<file path="config.mk">
export PLATFORM = asap7
export DESIGN_NAME = riscv_core_ctrl
export DESIGN_NICKNAME = d
export VERILOG_FILES = /design/src/rtl/riscv_core_ctrl.sv
export SDC_FILE = /design/constraint.sdc
export NUM_CORES = 1
export LEC_CHECK = 0
export BUFFER_PORTS_ARGS = -buffer_cell BUFx2_ASAP7_75t_R
export CORE_ASPECT_RATIO = 1.25
export CORE_MARGIN = 1
export CORE_UTILIZATION = 49
export CORNER = TC
export DETAILED_ROUTE_END_ITERATION = 8
export PLACE_DENSITY = 0.75
export RECOVER_POWER = 100
export SLEW_MARGIN = 10
export SYNTH_ARGS = -nofsm -noshare
export SYNTH_HDL_FRONTEND = slang
export SYNTH_SLANG_ARGS = --single-unit
</file>
<file path="constraint.sdc">
# times in ps, capacitances in fF
create_clock -name clk -period 311 [get_ports clk]
set_input_delay 62.2 -clock clk [delete_from_list [all_inputs] [get_ports clk]]
set_output_delay 62.2 -clock clk [all_outputs]
set_load 1 [all_outputs]
</file>
<file path="src/rtl/riscv_core_ctrl.sv">
// Run-control and boot shell for the pipelined RISC-V core: streams the program
// image into IMEM, holds the core in reset, then runs/halts/steps it.
// Optional watchdog: define RISCV_CTRL_WATCHDOG_EN.
module riscv_core_ctrl #(
  parameter int XLEN       = 32,
  parameter int IMEM_AW    = 10,
  parameter int RST_HOLD   = 4,
  parameter int CNT_W      = 32,
  parameter int WDT_CYCLES = 1024
) (
  input  logic               clk,
  input  logic               rst,
  input  logic               load_valid,
  output logic               load_ready,
  input  logic [XLEN-1:0]    load_data,
  input  logic               load_last,
  output logic               imem_we,
  output logic [IMEM_AW-1:0] imem_addr,
  output logic [XLEN-1:0]    imem_wdata,
  output logic               core_rst,
  output logic               core_en,
  input  logic               core_retire,
  input  logic               halt_req,
  input  logic               resume_req,
  input  logic               step_req,
  output logic               halted,
  output logic               running,
  output logic               load_err,
  output logic               wdt_fired,
  output logic [CNT_W-1:0]   cycle_cnt,
  output logic [CNT_W-1:0]   instret_cnt
);

  localparam int HOLD_W = (RST_HOLD > 1) ? $clog2(RST_HOLD) : 1;
  localparam logic [IMEM_AW-1:0] PTR_MAX = {IMEM_AW{1'b1}};
  localparam logic [HOLD_W-1:0]  HOLD_LAST = HOLD_W'(RST_HOLD - 1);

  if (RST_HOLD < 1 || WDT_CYCLES < 1) begin : g_bad_cfg
    $error("riscv_core_ctrl: RST_HOLD and WDT_CYCLES must be >= 1");
  end

  typedef enum logic [2:0] {
    ST_LOAD = 3'd0,
    ST_HOLD = 3'd1,
    ST_RUN  = 3'd2,
    ST_HALT = 3'd3,
    ST_STEP = 3'd4
  } state_e;

  state_e             state_q, state_d;
  logic [IMEM_AW-1:0] ptr_q, ptr_d;
  logic [HOLD_W-1:0]  hold_cnt_q, hold_cnt_d;
  logic               imem_we_q, imem_we_d;
  logic [IMEM_AW-1:0] imem_addr_q, imem_addr_d;
  logic [XLEN-1:0]    imem_wdata_q, imem_wdata_d;
  logic               core_rst_q, core_rst_d;
  logic               core_en_q, core_en_d;
  logic               halted_q, halted_d;
  logic               running_q, running_d;
  logic               load_err_q, load_err_d;
  logic [CNT_W-1:0]   cycle_cnt_q, cycle_cnt_d;
  logic [CNT_W-1:0]   instret_cnt_q, instret_cnt_d;
  logic               accept_s;
  logic               wdt_hit_s;
  logic               wdt_fired_d;

`ifdef RISCV_CTRL_WATCHDOG_EN
  localparam int WDT_W = (WDT_CYCLES > 1) ? $clog2(WDT_CYCLES) : 1;
  localparam logic [WDT_W-1:0] WDT_LAST = WDT_W'(WDT_CYCLES - 1);

  logic [WDT_W-1:0] wdt_cnt_q, wdt_cnt_d;
  logic             wdt_fired_q;

  // Watchdog counter: counts consecutive non-retiring RUN cycles, idle at zero elsewhere.
  always_comb begin
    wdt_cnt_d = '0;
    wdt_hit_s = 1'b0;
    if (state_q == ST_RUN && !core_retire) begin
      wdt_cnt_d = wdt_cnt_q + WDT_W'(1);
      wdt_hit_s = (wdt_cnt_q == WDT_LAST);
    end else begin
      wdt_cnt_d = '0;
      wdt_hit_s = 1'b0;
    end
  end

  // Watchdog registers.
  always_ff @(posedge clk) begin
    if (rst) begin
      wdt_cnt_q   <= '0;
      wdt_fired_q <= 1'b0;
    end else begin
      wdt_cnt_q   <= wdt_cnt_d;
      wdt_fired_q <= wdt_fired_d;
    end
  end

  assign wdt_fired = wdt_fired_q;
`else
  assign wdt_hit_s = 1'b0;
  assign wdt_fired = 1'b0;
`endif

  assign accept_s   = load_valid & load_ready;
  assign load_ready = (state_q == ST_LOAD) & ~rst;

  // Next-state, boot write path and counters.
  always_comb begin
    state_d       = state_q;
    ptr_d         = ptr_q;
    hold_cnt_d    = hold_cnt_q;
    imem_we_d     = 1'b0;
    imem_addr_d   = imem_addr_q;
    imem_wdata_d  = imem_wdata_q;
    load_err_d    = load_err_q;
    wdt_fired_d   = wdt_fired;
    cycle_cnt_d   = core_en_q ? cycle_cnt_q + CNT_W'(1) : cycle_cnt_q;
    instret_cnt_d = (core_en_q && core_retire) ? instret_cnt_q + CNT_W'(1) : instret_cnt_q;

    case (state_q)
      ST_LOAD: begin
        if (accept_s) begin
          imem_we_d    = 1'b1;
          imem_addr_d  = ptr_q;
          imem_wdata_d = load_data;
          // The pointer saturates at the top word; an unterminated image there is an overflow.
          if (ptr_q != PTR_MAX) begin
            ptr_d = ptr_q + IMEM_AW'(1);
          end else begin
            ptr_d = ptr_q;
          end
          if (load_last) begin
            state_d = ST_HOLD;
          end else if (ptr_q == PTR_MAX) begin
            load_err_d = 1'b1;
            state_d    = ST_HOLD;
          end else begin
            state_d = ST_LOAD;
          end
        end else begin
          state_d = ST_LOAD;
        end
      end
      ST_HOLD: begin
        if (hold_cnt_q == HOLD_LAST) begin
          state_d = ST_RUN;
        end else begin
          hold_cnt_d = hold_cnt_q + HOLD_W'(1);
        end
      end
      ST_RUN: begin
        if (halt_req || wdt_hit_s) begin
          state_d = ST_HALT;
        end else begin
          state_d = ST_RUN;
        end
        if (wdt_hit_s) begin
          wdt_fired_d = 1'b1;
        end else begin
          wdt_fired_d = wdt_fired;
        end
      end
      ST_HALT: begin
        if (resume_req) begin
          state_d     = ST_RUN;
          wdt_fired_d = 1'b0;
        end else if (step_req) begin
          state_d = ST_STEP;
        end else begin
          state_d = ST_HALT;
        end
      end
      ST_STEP: begin
        if (core_retire) begin
          state_d = ST_HALT;
        end else begin
          state_d = ST_STEP;
        end
      end
      default: begin
        state_d = ST_LOAD;
      end
    endcase

    // Entering HOLD starts a fresh run: hold timer and performance counters restart.
    if (state_d == ST_HOLD && state_q != ST_HOLD) begin
      hold_cnt_d    = '0;
      cycle_cnt_d   = '0;
      instret_cnt_d = '0;
    end else begin
      hold_cnt_d    = hold_cnt_d;
    end

    core_rst_d = (state_d == ST_LOAD) || (state_d == ST_HOLD);
    core_en_d  = (state_d == ST_RUN) || (state_d == ST_STEP);
    running_d  = (state_d == ST_RUN);
    halted_d   = (state_d == ST_HALT);
  end

  // State and registered outputs.
  always_ff @(posedge clk) begin
    if (rst) begin
      state_q       <= ST_LOAD;
      ptr_q         <= '0;
      hold_cnt_q    <= '0;
      imem_we_q     <= 1'b0;
      imem_addr_q   <= '0;
      imem_wdata_q  <= '0;
      core_rst_q    <= 1'b1;
      core_en_q     <= 1'b0;
      halted_q      <= 1'b0;
      running_q     <= 1'b0;
      load_err_q    <= 1'b0;
      cycle_cnt_q   <= '0;
      instret_cnt_q <= '0;
    end else begin
      state_q       <= state_d;
      ptr_q         <= ptr_d;
      hold_cnt_q    <= hold_cnt_d;
      imem_we_q     <= imem_we_d;
      imem_addr_q   <= imem_addr_d;
      imem_wdata_q  <= imem_wdata_d;
      core_rst_q    <= core_rst_d;
      core_en_q     <= core_en_d;
      halted_q      <= halted_d;
      running_q     <= running_d;
      load_err_q    <= load_err_d;
      cycle_cnt_q   <= cycle_cnt_d;
      instret_cnt_q <= instret_cnt_d;
    end
  end

  assign imem_we     = imem_we_q;
  assign imem_addr   = imem_addr_q;
  assign imem_wdata  = imem_wdata_q;
  assign core_rst    = core_rst_q;
  assign core_en     = core_en_q;
  assign halted      = halted_q;
  assign running     = running_q;
  assign load_err    = load_err_q;
  assign cycle_cnt   = cycle_cnt_q;
  assign instret_cnt = instret_cnt_q;

endmodule

</file>
==> out/results.txt, run 1 <==
starting density of the core - 0.4984
most frequent cell after synthesis - DFFHQNx1
Final min period - 300.2 ps
most common library cells after synthesis - DFFHQNx1 (127), INVx1 (126), AND3x1 (41), NAND2x1 (41), OR4x1 (39)
Syn Inst Count - 656
dpl ws - 2.962 ps
layout cell share with drive strength beyond 1 - 0.4347
first-pass GRT wire length - 2698 microns
vias in the first global route - 6062
Layout Utilization - 0.6435
status - completed
asr flop ratio synth - 0
RSZ-0062 raised after global routing - no
Main synth FF type - DFFHQNx1
CTS Buf Count - 17
All-Layer GR Usage - 0.09206
DRT iter0 DRCs - 152
yosys warns - 1
CTS Sinks - 127
placed instance area - 98.40 sq um
Arr. time, crit path - 376 ps
Initial DRT Pass Iterations - 4
final worst slack - 10.77 ps
skew final - 6.006 ps
Final #Nets - 915
DP HPWL - 1260 microns
hold_ws - 7.951 ps
top cells by area, synth - DFFHQNx1 (45%), INVx1 (6.7%), OR4x1 (4.8%)
GR Overflow Total - 0
CTS tree - built
latest clock arrival within the worst-skew pair - 84 ps
Final TNS setup - 0 ps
wire per inst - 1.690 microns
final instance area - 106.4 sq um
maximum clock path buffer count - 2
R2R Setup Slk - 11 ps
DRC - 0
leakage - 0.1056 uW
Worst EP required - 387 ps
Rel. slew slack - 0.5748
vias per inst - 6.324
Power Dens Cells - 11330 nW/um^2
hold crit path type - in -> reg
Die H - 16.50 microns
ANT cells - 0
Crit Path Class - reg -> reg
Syn Std Cell Area - 82.42 sq um
largest net degree at the start of global routing - 53
CP endpoint kind - register
# rows - 53
peak supply drop - 4.070 mV
root buf cell - BUFx4
Syn Area/Cell - 0.1256 sq um
# IOs - 154
post-synthesis sequential area ratio - 0.4493
final wirelength - 1680 microns
Area growth syn-to-layout - 29.12%
crit-path max FO - 21
Mapped Nets - 696
Synth area leader - DFFHQNx1
Slew Limit Fails - 0
f_max - 3331 MHz
Worst-path clk slew - 15 ps
count of cell types in the netlist - 28
CORE AREA - 165.4 sq um
CP Launch Type - register
Die W - 13.60 microns
period utilization - 0.9654
H-tree depth - 4
Final GP Congestion - 0.5531
Port Buf Inserts - 152
Least-Margin Pin Slew - 136.1 ps
DRT antenna net count - 0
die area - 224.4 sq um
Setup-failing EPs final - 0
Max-Cap Viols - 0
#FFs+latches synth - 127
post-synth top area share - 0.4493
Vias - 6286
Final Hold Viols - 0
## flip-flops by register name, summed over array words and instances (netlist names)
| register | flops |
|---|---|
| hold_cnt_q | 2 |
| instret_cnt | 32 |
| running | 1 |
| imem_wdata | 32 |
| core_rst | 1 |
| load_err | 1 |
| cycle_cnt | 32 |
| core_en | 1 |
| ptr_q | 10 |
| halted | 1 |
| state_q | 3 |
| imem_we | 1 |
| imem_addr | 10 |
## power by group
group / internal, uW / total, uW / switching, uW / leakage, uW
Combinational: 61.7 / 118 / 56.1 / 0.0688
Clock: 347 / 572 / 225 / 0.00863
Sequential: 510 / 516 / 6.13 / 0.0282
Total: 918 / 1210 / 287 / 0.106
## cell families (layout without fill, tap and decap cells)
kind of cell | Yosys count | count (layout) | share of synthesized area
AOI/OAI and AO/OA | 126 | 126 | 0.1597
xor gates and xnor gates | 20 | 20 | 0.03927
buffers and inverters | 160 | 392 | 0.1001
DFF | 127 | 127 | 0.4493
other | 1 | 1 | 0.0005307
and+or+nand+nor | 222 | 222 | 0.2510
## critical path, stage by stage, from the launching register on
cell and delay [ps]:
DFFHQNx1 65, OR4x1 55, OR3x1 39, AO22x2 39, BUFx3 38, OA211x2 49
## layout make-up
type,count,area (sq um)
clock buffer,21,4.797
inverter,126,5.511
sequential,127,37.03
fill,798,58.95
tie,1,0.04374
timing repair buffer,234,17.54
multi-input combinational,368,37.12
clock inverter,11,1.283
tap,106,3.091
## what timing repair did
item / CTS / global route
endpoints found under the setup margin: 0 / 5
hold buffers: 11 / 22
gates resized for setup: 0 / 1
endpoints found under the hold margin: 11 / 22
setup buffers: 0 / 0
## per-stage QoR
step / total power [uW] / instances
final: 1205 / 994
after global routing: 1232 / 994
after CTS: 1206 / 972
after detailed placement: 641.9 / 929
after global placement: 640.2 / 929
after floorplan: 606.2 / 656
## cells in the final DEF, fill, tap and decap left out, types with 4 or more instances in the layout
| master | Yosys | layout |
|---|---|---|
| AND2x2 | 24 | 24 |
| AND3x1 | 41 | 41 |
| BUFx2 | 28 | 217 |
| AO21x1 | 37 | 37 |
| OA21x2 | 34 | 34 |
| OR5x1 | 14 | 14 |
| INVx1 | 126 | 126 |
| BUFx6f | 3 | 4 |
| OAI21x1 | 25 | 25 |
| OR2x2 | 21 | 21 |
| INVx3 | 0 | 4 |
| INVx6 | 0 | 4 |
| NAND2x1 | 41 | 41 |
| OR3x1 | 32 | 32 |
| BUFx10 | 0 | 16 |
| XNOR2x2 | 15 | 15 |
| OR4x1 | 39 | 38 |
| OA211x2 | 18 | 18 |
| DFFHQNx1 | 127 | 127 |
| AOI21x1 | 10 | 10 |
| BUFx3 | 3 | 13 |
## metal layers
layer | wire length (microns) | global-route usage
M7 | 0 | 0
M6 | 0 | 0
M5 | 70 | 0.02847
M4 | 196 | 0.05092
M3 | 823 | 0.1841
M2 | 590 | 0.1880
## path summary, 6_finish.rpt
| check | startpoint | to | cells past startpoint |
|---|---|---|---|
| setup / recovery | ptr_q[2] | cycle_cnt[28] | 5 |
| hold / removal | load_last | load_err | 3 |
| setup reg to reg | ptr_q[2] | cycle_cnt[28] | 5 |
| hold reg to reg | load_err | load_err | 1 |
(Power assumes the default switching activity.)
==> inputs of run 2 (changes only) <==
PLACE_DENSITY = unset   (was 0.75)
PLACE_DENSITY_LB_ADDON = 0.3   (was unset)
SKIP_CTS_REPAIR_TIMING = 1   (was unset)
==> run 2 against run 1 <==
  * Utilization up 0.57 points
  * Sequential power about the same
  * Worst hold slack worse by 0.50 ps
  * Clock skew about the same
  * Sequential share of layout area down 0.31 points
  * Maximum frequency down 0.91%
  * Via count up 1.2%
  * Count of clock-buffer cells in the layout up 2
  * Clock power up 11%
  * Combinational power about the same
  * Wire length down 0.42%
  * First-iteration DRC count down 17%
  * Largest power group unchanged
==> out/results.txt, run 2 (same netlist as run 1, synthesis figures left out) <==
CP Launch Type - register
Initial DRT Pass Iterations - 4 (unchanged)
skew final - 5.961 ps (-0.04511 ps)
Arr. time, crit path - 372 ps (-4 ps)
Routed M3 length - 837 microns (+1.7%)
most frequent cells in the layout - BUFx2 (221), DFFHQNx1 (127), INVx1 (125), NAND2x1 (41), AND3x1 (41)
CORE AREA - 165.4 sq um (unchanged)
Rel. slew slack - 0.6018 (+0.02702)
first-pass GRT wire length - 2708 microns (+0.37%)
status - completed
Final min period - 303.0 ps (+2.752 ps)
DRC - 0 (unchanged)
Power Dens Cells - 11840 nW/um^2 (+4.5%)
worst path cell trace - OR5x1 -> OR4x2 -> BUFx2 -> OR3x1 -> XNOR2x2 -> AND2x2
Max-Cap Viols - 0 (unchanged)
most common cell after layout, fill and taps aside - BUFx2
# rows - 53 (unchanged)
CTS Sinks - 127 (unchanged)
Vias - 6364 (+1.2%)
leakage - 0.1071 uW (+1.4%)
M4 wire length - 175 microns (-11%)
DRT antenna net count - 0 (unchanged)
crit-path max FO - 11 (-48%)
r2r startpoint - cycle_cnt[1]
wire per inst - 1.678 microns (-0.72%)
peak supply drop - 4.430 mV (+8.8%)
maximum clock path buffer count - 2 (unchanged)
hold crit path type - in -> reg
die area - 224.4 sq um (unchanged)
CP endpoint kind - register
period utilization - 0.9742 (+0.008850)
final std cells w/o fill - 997 (+0.30%)
Final #Nets - 918 (+0.33%)
starting density of the core - 0.4984 (unchanged)
H-tree depth - 4 (unchanged)
Slew Limit Fails - 0 (unchanged)
All-Layer GR Usage - 0.09230 (+0.0002430)
Die H - 16.50 microns (unchanged)
ANT cells - 0 (unchanged)
hold_sp - load_last
Crit Path Class - reg -> reg
final wirelength - 1673 microns (-0.42%)
Area growth syn-to-layout - 30.27%
largest net degree at the start of global routing - 57 (+7.5%)
# IOs - 154 (unchanged)
vias per inst - 6.383 (+0.94%)
Final TNS setup - 0 ps (unchanged)
Least-Margin Pin Slew - 127.4 ps (-8.646 ps)
DRT M2 WL - 597 microns (+1.2%)
GR Overflow Total - 0 (unchanged)
layout cell share with drive strength beyond 1 - 0.4388 (+0.004148)
Worst-path clk slew - 15 ps (about the same)
Largest stage delay, worst path - 58 ps (-8 ps)
CTS Buf Count - 17 (unchanged)
latest clock arrival within the worst-skew pair - 84 ps (about the same)
Layout Utilization - 0.6493 (+0.005731)
root buf cell - BUFx4
vias in the first global route - 6150 (+1.5%)
f_max - 3301 MHz (-0.91%)
dpl cells - 932 (+0.32%)
DRT iter0 DRCs - 126 (-17%)
Worst EP required - 380 ps (-6 ps)
Tot Pwr - 1271 uW (+5.4%)
Setup-failing EPs final - 0 (unchanged)
RSZ-0062 raised after global routing - no
DP HPWL - 1261 microns (+0.13%)
Final GP Congestion - 0.5519 (-0.22%)
Setup crit start - cycle_cnt[1]
Worst path slowest cell - DFFHQNx1
Top Layer Used - M5
CTS tree - built
Die W - 13.60 microns (unchanged)
Port Buf Inserts - 152 (unchanged)
Final Hold Viols - 0 (unchanged)
[run 2: worst paths after layout]
| path | depth (start not counted) | slack [ps] | end |
|---|---|---|---|
| worst min register to register | 1 | 54 | load_err |
| worst min-delay path | 3 | 7 | load_err |
| worst max register to register | 6 | 8 | cycle_cnt[12] |
| worst max-delay path | 6 | 8 | cycle_cnt[12] |
[run 2: area by class of cell]
| class | count | area (sq um) |
|---|---|---|
| clock buffer | 23 | 5.759 |
| clock inverter | 9 | 1.094 |
| fill | 853 | 58.00 |
| inverter | 126 | 5.526 |
| multi-input combinational | 368 | 37.14 |
| sequential | 127 | 37.03 |
| tap | 106 | 3.091 |
| tie | 1 | 0.04374 |
| timing repair buffer | 237 | 17.69 |
[run 2: worst max-delay path: cells and delay by family (launching register included)]
family | cells | cell delay (ps)
flip-flops | 1 | 58
AND/OR/NAND/NOR | 4 | 164
buffers and inverters | 1 | 37
XOR/XNOR | 1 | 30
[run 2: routing by layer]
layer	vias to the layer above	GRT usage
M1	2608	-
M4	81	0.05381
M6	0	0
M7	-	0
M5	0	0.02903
M3	336	0.1870
M2	3339	0.1827
[run 2: power breakdown]
part	total [uW]	switching, uW	internal [uW]
combinational	118	55.9	61.9
sequential	516	5.90	510
clock	637	222	415
total	1270	284	987
[run 2: per-stage QoR]
step | hold slack [ps] | setup slack, ps | cell area [sq um]
floorplan | 51.89 | 1.903 | 82.42
global placement | 53.74 | 7.393 | 98.60
detailed placement | 53.67 | 1.462 | 98.60
CTS | -2.720 | 1.565 | 105.5
global route | 2.710 | 1.987 | 107.4
finish | 7.450 | 8.020 | 107.4
==> inputs of run 3 (changes only) <==
PLACE_DENSITY = 0.82   (was unset)
PLACE_DENSITY_LB_ADDON = unset   (was 0.3)
==> run 3 against run 2 <==
  * Die area unchanged
  * Sequential power about the same
  * Sequential share of layout area up 0.19 points
==> out/results.txt, run 3 (same netlist as run 1, synthesis figures left out) <==
status - completed
vias in the first global route - 5851 (-4.9%)
Worst-path clk slew - 14 ps (about the same)
final std cells w/o fill - 995 (-0.20%)
layout cell share with drive strength beyond 1 - 0.4364 (-0.002387)
Area growth syn-to-layout - 29.56%
final instance area - 106.8 sq um (-0.54%)
most frequent cells in the layout - BUFx2 (216), DFFHQNx1 (127), INVx1 (125), NAND2x1 (41), AND3x1 (41)
maximum clock path buffer count - 2 (unchanged)
# IOs - 154 (unchanged)
starting density of the core - 0.4984 (unchanged)
# rows - 53 (unchanged)
wire per inst - 1.652 microns (-1.5%)
root buf cell - BUFx4
DRC - 0 (unchanged)
placed instance area - 98.46 sq um (-0.15%)
largest net degree at the start of global routing - 52 (-8.8%)
Setup-failing EPs final - 0 (unchanged)
crit-path max FO - 11 (unchanged)
Arr. time, crit path - 372 ps (about the same)
die area - 224.4 sq um (unchanged)
Port Buf Inserts - 152 (unchanged)
Die W - 13.60 microns (unchanged)
fill count - 833 (-2.3%)
Final Hold Viols - 0 (unchanged)
Layout Utilization - 0.6457 (-0.003527)
Least-Margin Pin Slew - 88.29 ps (-39.15 ps)
f_max - 3308 MHz (+0.21%)
Worst EP required - 380 ps (about the same)
GR Overflow Total - 0 (unchanged)
Tot Pwr - 1233 uW (-3.0%)
most common cell after layout, fill and taps aside - BUFx2
Rel. slew slack - 0.7241 (+0.1223)
DP HPWL - 1211 microns (-4.0%)
dpl cells - 931 (-0.11%)
CP Launch Type - register
hold crit path type - in -> reg
Max-Cap Viols - 0 (unchanged)
Crit Path Class - reg -> reg
period utilization - 0.9722 (-0.002060)
vias per inst - 6.365 (-0.29%)
Final GP Congestion - 0.5481 (-0.69%)
DRT iter0 DRCs - 106 (-16%)
Final #Nets - 916 (-0.22%)
Die H - 16.50 microns (unchanged)
peak supply drop - 5.347 mV (+21%)
latest clock arrival within the worst-skew pair - 83 ps (about the same)
ANT cells - 0 (unchanged)
RSZ-0062 raised after global routing - no
leakage - 0.1060 uW (-1.0%)
DRT antenna net count - 0 (unchanged)
CTS tree - built
Final TNS setup - 0 ps (unchanged)
DRT M2 WL - 582 microns (-2.5%)
final wirelength - 1644 microns (-1.7%)
CORE AREA - 165.4 sq um (unchanged)
Initial DRT Pass Iterations - 4 (unchanged)
H-tree depth - 4 (unchanged)
Vias - 6333 (-0.49%)
CTS Buf Count - 17 (unchanged)
Final min period - 302.3 ps (-0.6407 ps)
CP endpoint kind - register
All-Layer GR Usage - 0.08911 (-0.003188)
skew final - 5.791 ps (-0.1696 ps)
Power Dens Cells - 11550 nW/um^2 (-2.4%)
Slew Limit Fails - 0 (unchanged)
first-pass GRT wire length - 2599 microns (-4.0%)
M4 wire length - 200 microns (+14%)
CTS Sinks - 127 (unchanged)
Routed M3 length - 796 microns (-4.9%)
==> run 3: worst paths after layout <==
path,startpoint,cells after the start,slack [ps],to
worst max register to register,instret_cnt[6],6,9,instret_cnt[17]
worst min register to register,load_err,1,55,load_err
worst min-delay path,load_last,3,8,load_err
worst max-delay path,instret_cnt[6],6,9,instret_cnt[17]
==> run 3: stage by stage <==
stage          worst slack [ps]  hold WS [ps]
6_report                  8.660         8.430
5_1_grt                   1.796         5.936
4_1_cts                   1.257       -0.1564
3_5_place_dp              1.522         54.53
3_3_place_gp              6.288         53.06
2_1_floorplan             1.903         51.89
==> run 3: final cells by class <==
type | instances | area [sq um] | area share
Clock inverter | 8 | 0.8602 | 0.008056
Timing Repair Buffer | 235 | 17.55 | 0.1644
Tie cell | 1 | 0.04374 | 0.0004096
Clock buffer | 24 | 5.555 | 0.05202
Multi-Input combinational cell | 368 | 37.12 | 0.3476
Inverter | 126 | 5.526 | 0.05175
Tap cell | 106 | 3.091 | 0.02895
Sequential cell | 127 | 37.03 | 0.3468
==> run 3: per-layer routing <==
metal,up-vias,track usage,share of wire
M1,2603,-,-
M7,-,0,0
M2,3281,0.1789,0.35
M3,366,0.1741,0.48
M6,0,0,0
M5,0,0.03409,0.040
M4,83,0.05182,0.12
==> run 3: power by group <==
part / leakage, uW / total (uW) / internal, uW / switching, uW
Clock: 0.00921 / 598 / 389 / 209
Combinational: 0.0686 / 118 / 61.9 / 56.4
Sequential: 0.0282 / 517 / 511 / 6.12
Total: 0.106 / 1230 / 961 / 272
==> run 3: critical path, cell delays in order, from the launching register on <==
cell and delay (ps):
DFFHQNx1 53, OR4x1 48, OR4x2 64, BUFx3 35, OR4x1 40, XNOR2x2 30
AND2x2 19
